--- src/rtl/pipeline_control_unit.sv ---
// Pipeline sequencing controller: run / single-step / halt-drain FSM driving the
// PC, IF/ID and back-end register enables, plus a saturating active-cycle counter.
module pipeline_control_unit #(
  parameter int DRAIN_CYCLES = 4,
  parameter int N_BITS_CNT   = 32
) (
  input  logic                  i_clock,
  input  logic                  i_reset,
  input  logic                  i_start,
  input  logic                  i_mode_step,
  input  logic                  i_step,
  input  logic                  i_stall,
  input  logic                  i_branch_taken,
  input  logic                  i_halt_id,
  output logic                  o_pc_we,
  output logic                  o_ifid_we,
  output logic                  o_ifid_flush,
  output logic                  o_idex_bubble,
  output logic                  o_pipe_en,
  output logic                  o_running,
  output logic                  o_halted,
  output logic                  o_step_done,
  output logic [N_BITS_CNT-1:0] o_cycle_count
);

  // state      | meaning
  // IDLE       | waiting for i_start, pipeline frozen
  // RUN        | continuous execution
  // STEP_WAIT  | step mode, frozen until an i_step rising edge
  // STEP_EXEC  | one-cycle step, pipeline advances
  // DRAIN      | HALT fetched, bubbles pushed until back end empties
  // HALTED     | terminal, left only by reset

  localparam int DW = (DRAIN_CYCLES > 1) ? $clog2(DRAIN_CYCLES) : 1;
  localparam logic [DW-1:0] DRAIN_LOAD = DW'(DRAIN_CYCLES - 1);

  typedef enum logic [2:0] {
    ST_IDLE,
    ST_RUN,
    ST_STEP_WAIT,
    ST_STEP_EXEC,
    ST_DRAIN,
    ST_HALTED
  } state_t;

  state_t                state, state_nxt;
  logic [DW-1:0]         drain_cnt, drain_cnt_nxt;
  logic                  step_prev;
  logic                  step_rise;
  logic [N_BITS_CNT-1:0] cycle_cnt;

  // Edge detect so a held i_step yields only one step.
  assign step_rise = i_step & ~step_prev;

  always_ff @(posedge i_clock) begin
    if (i_reset) begin
      state     <= ST_IDLE;
      drain_cnt <= '0;
      step_prev <= 1'b0;
      cycle_cnt <= '0;
    end else begin
      state     <= state_nxt;
      drain_cnt <= drain_cnt_nxt;
      step_prev <= i_step;
      if (o_pipe_en && (cycle_cnt != {N_BITS_CNT{1'b1}})) begin
        cycle_cnt <= cycle_cnt + N_BITS_CNT'(1);
      end
    end
  end

  always_comb begin
    state_nxt     = state;
    drain_cnt_nxt = drain_cnt;
    o_pc_we       = 1'b0;
    o_ifid_we     = 1'b0;
    o_ifid_flush  = 1'b0;
    o_idex_bubble = 1'b0;
    o_pipe_en     = 1'b0;
    o_running     = 1'b0;
    o_halted      = 1'b0;
    o_step_done   = 1'b0;

    case (state)
      ST_IDLE: begin
        if (i_start) begin
          state_nxt = i_mode_step ? ST_STEP_WAIT : ST_RUN;
        end
      end

      ST_RUN, ST_STEP_EXEC: begin
        o_pipe_en     = 1'b1;
        o_running     = 1'b1;
        o_pc_we       = ~i_stall & ~i_halt_id;
        o_ifid_we     = ~i_stall;
        o_idex_bubble = i_stall;
        o_ifid_flush  = ~i_stall & (i_branch_taken | i_halt_id);
        o_step_done   = (state == ST_STEP_EXEC);
        // A stalled HALT is held off and re-evaluated once the stall clears.
        if (i_halt_id && !i_stall) begin
          state_nxt     = ST_DRAIN;
          drain_cnt_nxt = DRAIN_LOAD;
        end else if (state == ST_STEP_EXEC) begin
          state_nxt = ST_STEP_WAIT;
        end
      end

      ST_STEP_WAIT: begin
        if (step_rise) begin
          state_nxt = ST_STEP_EXEC;
        end
      end

      ST_DRAIN: begin
        o_pipe_en     = 1'b1;
        o_running     = 1'b1;
        o_idex_bubble = 1'b1;
        if (drain_cnt == '0) begin
          state_nxt = ST_HALTED;
        end else begin
          drain_cnt_nxt = drain_cnt - DW'(1);
        end
      end

      ST_HALTED: begin
        o_halted = 1'b1;
      end

      default: begin
        state_nxt = ST_IDLE;
      end
    endcase
  end

  assign o_cycle_count = cycle_cnt;

endmodule

--- config.mk ---
export PLATFORM = asap7
export DESIGN_NAME = pipeline_control_unit
export DESIGN_NICKNAME = d
export VERILOG_FILES = /design/src/rtl/pipeline_control_unit.sv
export SDC_FILE = /design/constraint.sdc
export NUM_CORES = 1
export LEC_CHECK = 0
export ABC_AREA = 0
export CAP_MARGIN = 10
export CORE_MARGIN = 1
export CORE_UTILIZATION = 50
export CORNER = BC
export CTS_BUF_LIST = BUFx16f_ASAP7_75t_R
export CTS_CLUSTER_DIAMETER = 40
export DETAILED_ROUTE_END_ITERATION = 12
export DONT_BUFFER_PORTS = 1
export PLACE_DENSITY = 0.7
export SYNTH_ARGS = -nofsm -noshare
export SYNTH_HDL_FRONTEND = slang
export SYNTH_SLANG_ARGS = --single-unit
--- constraint.sdc ---
# times in ps, capacitances in fF
create_clock -name i_clock -period 225 [get_ports i_clock]
set_clock_uncertainty 5 [all_clocks]
set_input_delay 56.25 -clock i_clock [delete_from_list [all_inputs] [get_ports i_clock]]
set_output_delay 56.25 -clock i_clock [all_outputs]
set_load 2 [all_outputs]
-- After elaboration in Yosys (flattened, before gate mapping)
Index checks and enable logic that the tools add are counted.
- register bits after elaboration: 38
- input port bits: 8
- output and inout port bits: 40
- word-level logic and storage cells: 53
- add/sub/neg operators: 2
- eq/ne operators: 12
- mux-type cells: 17
- bitwise gates (word level): 8
- reductions and logical operators: 10
- operators by type and width (cell ; count):
    adder 32 x 1 -> 32 bit (second input constant) ; 1
    inequality test 32 bit (second input constant) ; 1
    2-to-1 mux 3 bit ; 5
    case mux 3 bit (5 select lines) ; 1
    inequality test 2 bit (second input constant) ; 5
    == test 3 x 2 -> 1 bit (second input constant) ; 2
    == test 3 bit (second input constant) ; 2
    2-to-1 mux 1 bit ; 6
    2-to-1 mux 2 bit ; 3
    AND reduction 5 bit ; 1
    NOT 1 bit ; 4
    case mux 2 bit (2 select lines) ; 1
    AND 1 bit ; 3
    == test 3 x 1 -> 1 bit (second input constant) ; 1
    logical NOT 3 bit ; 1
    inequality test 3 bit (second input constant) ; 1
    AND reduction 3 bit ; 1
    OR reduction 3 bit ; 1
    logical AND 1 bit ; 2
    logical NOT 2 bit ; 1
    case mux 1 bit (2 select lines) ; 1
    nonzero test 2 bit ; 1
    OR reduction 2 bit ; 1
    subtractor 2 x 1 -> 2 bit (second input constant) ; 1
    other kinds (2) ; 2

-- Longest topological paths before layout
Gate-level depths: netlist of the first run.
- depth in word-level cells: 4
- depth in mapped cells: 8
- mapped depth without buffers: 6

-- Worst setup path after synthesis of the first run
No wires, ideal clock.
- path type: reg2reg
- start point: register cycle_cnt[12], in the netlist o_cycle_count[12]
- end point: register cycle_cnt[0], in the netlist o_cycle_count[0]
- library setup time: 15.2 ps
- arrival time: 207.8 ps
- required time: 204.8 ps
- slack: -3.0 ps
- cell stages (with the launch flop): 9
- buffers on the path: 3
- clock period less this slack: 228.0 ps
- path through: DFFHQNx1 -> OR5x1 -> BUFx6f -> OR3x2 -> OR4x1 -> BUFx6f -> BUFx12f -> NAND2x1 -> AND3x2
- word-level cells in the longest chain between the ends: 2
- RTL lines (item ; RTL line ; RTL):
    start: declaration ; 50 ; logic [N_BITS_CNT-1:0] cycle_cnt;
    start signal: assignment ; 66 ; cycle_cnt <= cycle_cnt + N_BITS_CNT'(1);
    inequality test 32 bit ; 65 ; if (o_pipe_en && (cycle_cnt != {N_BITS_CNT{1'b1}})) begin
    logical AND 1 bit ; 65 ;
No other way between the ends.
A chain may end at the register's enable or synchronous reset.

-- Final worst setup path of the first run
- start point: register state[1]
- end point: output port o_pipe_en
- word-level cells in the longest chain between the ends: 3
- elaborated cells on any way between the ends: 5
- those cells by class: 3 x eq/ne; 1 x mux; 1 x reduce/logical
- RTL lines (item ; RTL line ; RTL):
    start: declaration ; 46 ; state_t state, state_nxt;
    start signal: assignment ; 62 ; state <= state_nxt;
    == test 3 x 2 -> 1 bit, or another cell as far along ; 83 ; case (state)
    OR reduction 3 bit (no source line) (*) ; n/a ;
    2-to-1 mux 1 bit (*) ; 83 ;
    end: declaration ; 19 ; output logic o_pipe_en,
Mark *: on every way between the ends. The rest lies on a longest branch, timed or not.

==> metrics, run 1 <==
syn_nets=roughly 280; non-filler cells, final=around 360; total global-route track usage=between 8 and 9%; cell taking the most area after synthesis=DFFHQNx1; deepest level of the CTS H-tree=2; final setup vio count=0; Placer Congestion=0.564; peak supply drop=~0.0061 V; TritonCTS clock tree=done; first-pass GRT wire length=around 1.1 mm; Hold-fix buffers, CTS=0; share of layout cells above drive strength 1=a little under a third; remaining routing DRC violations=0; P_leak=approximately 26 nW; Worst-Skew Late Latency=about 32 ps; Critical Path AT=between 150 and 200 ps; largest net degree at the start of global routing=17; top post-synthesis cells by area=DFFHQNx1 (34%), OR4x1 (6.2%), INVx1 (6.0%), AND3x1 (5.3%), AO21x1 (4.5%); Req. time, crit path=between 150 and 200 ps; Post-Synthesis Cell Area=around 33 um^2; Syn-to-layout area delta=17.4%; Worst R2R Start=o_cycle_count[21]; Max Cap Viol=0; Ports=between 40 and 50; CTS Buf Count=5; initial core utilization=approximately half; DPL Wire Length=about 560 um; crit-path max FO=7; FF-to-FF End=o_cycle_count[10]; FF-to-FF setup slack=roughly 10 ps; Routed WL per cell=around 2.0 um; max incr delay on CP=slightly above 40 ps; kind of critical path=reg -> out; share of the synthesized area in the top cell type=approximately a third; via/cell ratio=roughly 7.4; pins over their slew limit=0; Final ANT Viol Nets=0; R2R depth=6; Setup crit start kind=flip-flop; Yosys reg bits=38; Clock transition at path regs=slightly below 9 ps; gr ovfl total=0; Vias=~2600; Worst Setup EP=o_pipe_en; status=finished clean; RSZ-0062 raised after global routing=no; Avg Cell Area, Syn=0.123 um^2; NumNets Final=307; Clock Tree Buf Depth=2; # clock sinks=38; vias in the first global route=between 2000 and 2500; IO Port Bufs=0; die span in x=a little over 10 um; full die area=roughly 100 um^2; CP max-delay cell=DFFHQNx1; core footprint=around 63 um^2; YS warnings=1; Worst Setup End Kind=output port; final worst-path setup slack=4.95 ps; register area share after synthesis=about a third; Post-CTS Setup Repair Bufs=0; Max Clock Freq=approximately 4500 MHz; TritonRoute pass-1 iters=3; Final Hold Viols=0; crit-path cells=INVx1 -> OR3x2 -> AND2x2 -> INVx2; die span in y=about 10 um; antenna cells=0; CTS Root Cell=BUFx16f; Setup crit start=state[1]; dpl ws=approximately 8.5 ps; max_slew headroom=a little over four fifths; placed insts=350; minimum clock period after layout=~220 ps; Hold Path Class=in -> reg; Hold Slack=about 14 ps; period utilisation layout=a little over nine tenths; Total Wirelength=707 um; synth unique cells=28; PwrDens=approximately 21000 nW/um^2; Fillers=around 360; initial drt markers=84; FP Rows=29; Syn Inst Count=between 200 and 300; Slew @ Worst Pin=51.0 ps
metrics by stage:
stage / cell area [um^2] / util, % / total power (W) / TNS (ps)
5_1_grt: 38.4 / 61.0 / 0.000841 / 0
3_3_place_gp: 36.6 / 58.0 / 0.000507 / 0
6_report: 38.4 / 61.0 / 0.000822 / 0
4_1_cts: 38.4 / 60.9 / 0.000821 / 0
3_5_place_dp: 36.6 / 58.0 / 0.000508 / 0
2_1_floorplan: 32.7 / - / 0.000482 / -5.23
synth_stat cells:
library cell,count
BUFx12f,1
NOR3x1,5
AND4x1,3
OA21x2,5
DFFHQNx1,38
AO211x2,1
AO21x1,17
OAI21x1,7
INVx1,45
BUFx2,9
AOI211x1,7
OR3x1,17
NOR2x1,6
BUFx6f,2
OR5x1,4
AO31x2,3
AND5x1,1
AND3x2,6
OA211x2,11
AOI221x1,4
AOI21x1,5
OR3x2,4
OR4x1,20
OR2x2,6
AND2x2,8
AND3x1,20
OR4x2,1
NAND2x1,11
how the worst min path moves through the flow:
stage                       from                end  cells after the start
2_1_floorplan  o_cycle_count[31]  o_cycle_count[31]                      1
3_3_place_gp   o_cycle_count[14]  o_cycle_count[14]                      1
3_5_place_dp   o_cycle_count[14]  o_cycle_count[14]                      1
4_1_cts                  i_reset   o_cycle_count[7]                      1
5_1_grt                  i_reset           state[0]                      1
6_report                 i_reset           state[0]                      1
per-layer routing:
metal | part of all wire (%) | global-route usage, % | up-vias | wire length [um]
M3 | 48 | 17.8 | 165 | 341
M2 | 36 | 19.9 | 1425 | 256
M4 | 12 | 3.45 | 30 | 84
M5 | 3.5 | 2.16 | 0 | 25
M7 | 0 | 0 | - | 0
M1 | - | - | 1012 | -
M6 | 0 | 0 | 0 | 0
kinds of logic (layout without fill, tap and decap cells):
logic type / Yosys count / count (layout) / synth area share [%]
and+or+nand+nor: 112 / 112 / 33.1
AOI/OAI and AO/OA: 60 / 60 / 23.4
buffers and inverters: 57 / 90 / 9.71
DFF: 38 / 38 / 33.9
layout by cell type (no fill, tap or decap), drive strengths merged:
| cell | Yosys | routed |
|---|---|---|
| BUF | 12 | 42 |
| AO211 | 1 | 1 |
| NOR3 | 5 | 5 |
| NOR2 | 6 | 6 |
| OR5 | 4 | 4 |
| AND4 | 3 | 3 |
| OA211 | 11 | 11 |
| NAND2 | 11 | 11 |
| AND2 | 8 | 8 |
| AND3 | 26 | 26 |
| OR4 | 21 | 21 |
| INV | 45 | 48 |
| DFFHQN | 38 | 38 |
| AO21 | 17 | 17 |
| AOI211 | 7 | 7 |
| OR3 | 21 | 21 |
| AND5 | 1 | 1 |
| AOI221 | 4 | 4 |
| OA21 | 5 | 5 |
| OR2 | 6 | 6 |
| OAI21 | 7 | 7 |
| AO31 | 3 | 3 |
| AOI21 | 5 | 5 |
what timing repair did:
item | in CTS | in global routing
pin swaps | 0 | 1
gates resized for setup | 1 | 3
setup endpoints to repair | 2 | 4
cloned | 0 | 0
power breakdown:
group | switching, W | internal (W)
Combinational | 0.000119 | 0.0000896
Clock | 0.000110 | 0.000207
Sequential | 0.0000121 | 0.000285
Total | 0.000241 | 0.000581
flip-flops by register name, indices dropped and copies added (netlist names):
name / count
o_cycle_count: 32
state: 3
drain_cnt: 2
step_prev: 1
critical path, delay by kind of cell, from the launching register on:
kind | cells | cell delay (ps)
and+or+nand+nor | 2 | 58
buffers and inverters | 2 | 27
DFF | 1 | 41
cell type report:
type	count	area [um^2]	share of cell area, %
Multi-Input combinational cell	172	18.5	48.2
Sequential cell	38	11.1	28.8
Timing Repair Buffer	37	3.35	8.73
Inverter	45	1.98	5.16
Tap cell	58	1.69	4.40
Clock buffer	5	1.60	4.17
Clock inverter	3	0.190	0.493
Note: power is estimated with default switching activity, not from simulation.
==> run 2, diff against run 1 <==
- ABC_AREA: 0 -> 1
==> metrics, run 2 <==
RSZ-0062 raised after global routing=no; Final Hold Viols=0; CTS Root Cell=BUFx16f; Hold EP=state[0]; top post-synthesis cells by area=DFFHQNx1 (26%), NOR2x1 (15%), NAND2x1 (14%), AOI21x1 (7.5%), OAI21x1 (7.3%); initial core utilization=between 50% and 60%; synth unique cells=25; Critical Path AT=roughly 240 ps; Syn-to-layout area delta=16.0%; CTS Buf Count=5; YS warnings=1; # clock sinks=38; Worst-Skew Late Latency=between 30 and 40 ps; Total Wirelength=slightly below 900 um; cell taking the most area after synthesis=DFFHQNx1; Max Clock Freq=around 4600 MHz; deepest level of the CTS H-tree=2; minimum clock period after layout=215 ps; full die area=between 100 and 150 um^2; Fillers=480; non-filler cells, final=505; M2 WL=~340 um; TritonCTS clock tree=done; Slew @ Worst Pin=89.4 ps; FF-to-FF End=o_cycle_count[12]; FF-to-FF setup slack=10 ps; Setup crit start kind=flip-flop; Ports=48; Hold Slack=between 10 and 15 ps; placed insts=491; Clock Tree Buf Depth=2; Final ANT Viol Nets=0; Hold-fix buffers, CTS=0; P_leak=31.9 nW; Vias=3198; antenna cells=0; IO Port Bufs=0; Placer Congestion=roughly 0.57; Syn Inst Count=between 300 and 400; Clock transition at path regs=around 8.0 ps; Synth async-reset ratio=0%; remaining routing DRC violations=0; Worst R2R Start=o_cycle_count[10]; die span in x=11.3 um; kind of critical path=reg -> reg; initial drt markers=42; top_reg_cell synth=DFFHQNx1; Routed WL per cell=1.73 um; via/cell ratio=between 6 and 7; TritonRoute pass-1 iters=3; total global-route track usage=under 10%; gr ovfl total=0; largest net degree at the start of global routing=20; Worst Setup End Kind=flip-flop; register area share after synthesis=25.5%; routed wl M3=435 um; Max Cap Viol=0; share of the synthesized area in the top cell type=between 20% and 30%; FP Rows=34; die span in y=roughly 11 um; commonest cells after routing, fill and taps aside=NOR2x1 (74), NAND2x1 (71), INVx1 (57); R2R depth=8; vias in the first global route=between 3000 and 4000; peak supply drop=0.00468 V; Req. time, crit path=approximately 250 ps; most common cell after layout, fill and taps aside=NOR2x1; Placed Instance Area=48.0 um^2; pins over their slew limit=0; final instance area=50.3 um^2; max_slew headroom=72.1%; Hold Path Class=in -> reg; Yosys reg bits=38; WL M4=67 um; number of flip-flops in the largest register=32; hold path start=i_reset; final setup TNS=0 ps; most frequent cell after synthesis=NOR2x1; status=finished clean; DPL Wire Length=725 um; Post-Synthesis Cell Area=around 43 um^2; syn_nets=400; period utilisation layout=between 90 and 100%; first-pass GRT wire length=between 1 and 1.5 mm; dpl ws=between 5 and 6 ps; Synth top cells by count=NOR2x1 (74), NAND2x1 (71), INVx1 (55); Avg Cell Area, Syn=between 0.1 and 0.15 um^2; final setup vio count=0; PwrDens=about 17000 nW/um^2; hold path depth=1; core footprint=around 85 um^2; final worst-path setup slack=9.57 ps; NumNets Final=between 400 and 500; share of layout cells above drive strength 1=24.5%; crit-path max FO=7
-- run 2: changes by cell type in the layout (fill, tap and decap cells not counted), moves of 9 or more --
cell,delta
AOI21x1,+23
BUFx3,+13
INVx1,+13
NAND2x1,+60
NAND2x2,+9
NOR2x1,+68
OAI21x1,+20
OR3x1,-15
OR4x1,-17
-- run 2: power by group --
part	internal [W]	total (W)	switching, W
clock	0.000204	0.000307	0.000104
sequential	0.000281	0.000294	0.0000134
combinational	0.0000949	0.000253	0.000158
-- run 2: cells by family (layout without fill, tap and decap cells) --
group,after synthesis,after routing,synth area share (%)
DFF,38,38,25.5
xor gates and xnor gates,1,1,0.369
AOI/OAI and AO/OA,80,80,20.5
and+or+nand+nor,203,203,45.0
buffers and inverters,70,115,8.63
-- run 2: worst max-delay path by stage --
stage                           start                end  slack (ps)  depth (start not counted)
finish              o_cycle_count[10]  o_cycle_count[12]          10                          8
global route        o_cycle_count[10]  o_cycle_count[12]           5                          8
CTS                 o_cycle_count[10]  o_cycle_count[30]           7                          8
detailed placement   o_cycle_count[5]  o_cycle_count[30]           5                          9
global placement    o_cycle_count[25]  o_cycle_count[29]           7                          9
floorplan            o_cycle_count[0]   o_cycle_count[3]          11                         10
-- run 2: routing by layer --
layer	vias up	GRT usage, %	part of all wire [%]
M3	153	19.2	50
M7	-	0	0
M1	1307	-	-
M2	1703	18.1	39
M4	35	2.92	7.7
M6	0	0	0
M5	0	2.07	3.8
-- run 2: metrics by stage --
stage	util, %	total power [W]
floorplan	-	0.000513
global placement	56.3	0.000542
detailed placement	56.3	0.000544
CTS	58.3	0.000850
global route	59.0	0.000877
finish	59.0	0.000855
-- run 2: repair_timing --
item | in CTS | in global routing
setup endpoints to repair | 0 | 10
setup buffers | 0 | 7
gates resized for setup | 0 | 0
-- run 2: final cells by class --
class,count,area [um^2],area share [%]
Tap cell,68,1.98,3.94
Clock inverter,2,0.0875,0.174
Sequential cell,38,11.1,22.0
Timing Repair Buffer,49,4.34,8.63
Inverter,59,2.67,5.30
Clock buffer,5,1.60,3.19
Multi-Input combinational cell,284,28.6,56.8
-- run 2: critical path: stages (launching register included) --
cell	delay, ps
DFFHQNx1	40
NOR2x1	19
NAND2x2	17
NOR2x1	23
NAND2x2	27
OAI21x1	25
BUFx3	28
OAI21x1	14
NOR2x1	11
==> run 3, diff against run 2 <==
- CORE_ASPECT_RATIO: unset -> 0.7
==> metrics, run 3 (same netlist as run 2, synthesis figures left out) <==
non-filler cells, final=~490; die span in x=13.1 um; share of layout cells above drive strength 1=between 20 and 25%; Clock Tree Buf Depth=2; NumNets Final=approximately 440; die span in y=9.80 um; Max Clock Freq=about 4600 MHz; commonest cells after routing, fill and taps aside=NOR2x1 (74), NAND2x1 (71), INVx1 (57); Hold Path Class=in -> reg; Setup crit start kind=flip-flop; number of flip-flops in the largest register=32; Worst-Skew Late Latency=roughly 32 ps; Max Cap Viol=0; TritonRoute pass-1 iters=4; status=finished clean; CTS Root Cell=BUFx16f; Clock transition at path regs=~9.0 ps; IO Port Bufs=0; final setup TNS=0 ps; total global-route track usage=8.91%; initial core utilization=about half; gr ovfl total=0; placed insts=~480; CTS Buf Count=5; hold path start=i_reset; Total Wirelength=~930 um; Routed WL per cell=~1.9 um; FF-to-FF setup slack=8 ps; Critical Path AT=around 230 ps; Final Hold Viols=0; crit-path max FO=6; first-pass GRT wire length=1.48 mm; kind of critical path=reg -> reg; deepest level of the CTS H-tree=2; pins over their slew limit=0; core footprint=~84 um^2; Worst Setup End Kind=flip-flop; Syn-to-layout area delta=14.8%; vias in the first global route=a little under 3000; final setup vio count=0; Vias=approximately 3300; Hold-fix buffers, CTS=0; Ports=48; Slew @ Worst Pin=92.3 ps; Worst R2R Start=o_cycle_count[22]; max_slew headroom=71.2%; peak supply drop=between 0.009 and 0.01 V; initial drt markers=24; most common cell after layout, fill and taps aside=NOR2x1; Req. time, crit path=between 200 and 250 ps; RSZ-0062 raised after global routing=no; via/cell ratio=between 6 and 7; FP Rows=28; Placer Congestion=approximately 0.59; remaining routing DRC violations=0; antenna cells=0; minimum clock period after layout=approximately 220 ps; Final ANT Viol Nets=0; DPL Wire Length=760 um; Fillers=approximately 490; P_leak=31.7 nW; Hold EP=state[1]; period utilisation layout=96.6%; largest net degree at the start of global routing=18; FF-to-FF End=o_cycle_count[29]; full die area=between 100 and 150 um^2; PwrDens=approximately 17000 nW/um^2; # clock sinks=38; hold path depth=1; R2R depth=8; TritonCTS clock tree=done
## run 3: layer usage
layer	global-route usage (%)	vias to the layer above	wire [um]
M7	0	-	0
M6	0	0	0
M5	1.76	0	26
M4	4.03	30	135
M3	14.3	243	370
M2	23.7	1727	398
M1	-	1303	-
## run 3: worst max path at each step
stage / cells after the start / slack [ps] / start / end
floorplan: 10 / 11 / o_cycle_count[0] / o_cycle_count[3]
global placement: 8 / 8 / o_cycle_count[1] / o_cycle_count[14]
detailed placement: 8 / 5 / o_cycle_count[1] / o_cycle_count[14]
CTS: 8 / 7 / o_cycle_count[1] / o_cycle_count[12]
global route: 9 / 1 / o_cycle_count[1] / o_cycle_count[25]
finish: 8 / 8 / o_cycle_count[22] / o_cycle_count[29]
## run 3: critical path: stages (launching register included)
cell and delay [ps]:
DFFHQNx1 40, NOR2x1 21, NAND2x1 21, NOR2x1 19
AND2x2 24, AOI21x1 25, BUFx3 27, OAI21x1 12
AOI21x1 9
## run 3: what timing repair did
item / 4_1_cts / 5_1_grt
setup buffers: 0 / 8
endpoints found under the hold margin: 0 / 0
endpoints found under the setup margin: 0 / 5
resized for setup: 0 / 0
## run 3: layout make-up
type	instances	area, um^2	share of cell area (%)
clock inverter	2	0.0875	0.176
inverter	59	2.67	5.36
tap	56	1.63	3.28
clock buffer	5	1.60	3.22
multi-input combinational	284	28.6	57.4
sequential	38	11.1	22.2
timing repair buffer	47	4.17	8.37
## run 3: through the flow
| step | area, um^2 | setup slack [ps] | hold WS [ps] | total power [W] | util, % |
|---|---|---|---|---|---|
| finish | 49.8 | 7.64 | 13.5 | 0.000838 | 59.5 |
| detailed placement | 47.4 | 5.21 | 35.4 | 0.000535 | 56.7 |
| floorplan | 43.4 | 11.3 | 33.2 | 0.000513 | - |
| global route | 49.8 | 1.38 | 13.0 | 0.000859 | 59.5 |
| CTS | 49.1 | 7.17 | 13.2 | 0.000842 | 58.7 |
| global placement | 47.4 | 8.26 | 34.7 | 0.000534 | 56.7 |
## run 3: power breakdown
group	leakage [nW]	switching [W]	internal [W]	total [W]
Combinational	23.8	0.000156	0.0000795	0.000235
Sequential	6.25	0.0000140	0.000281	0.000295
Clock	1.66	0.000105	0.000204	0.000308
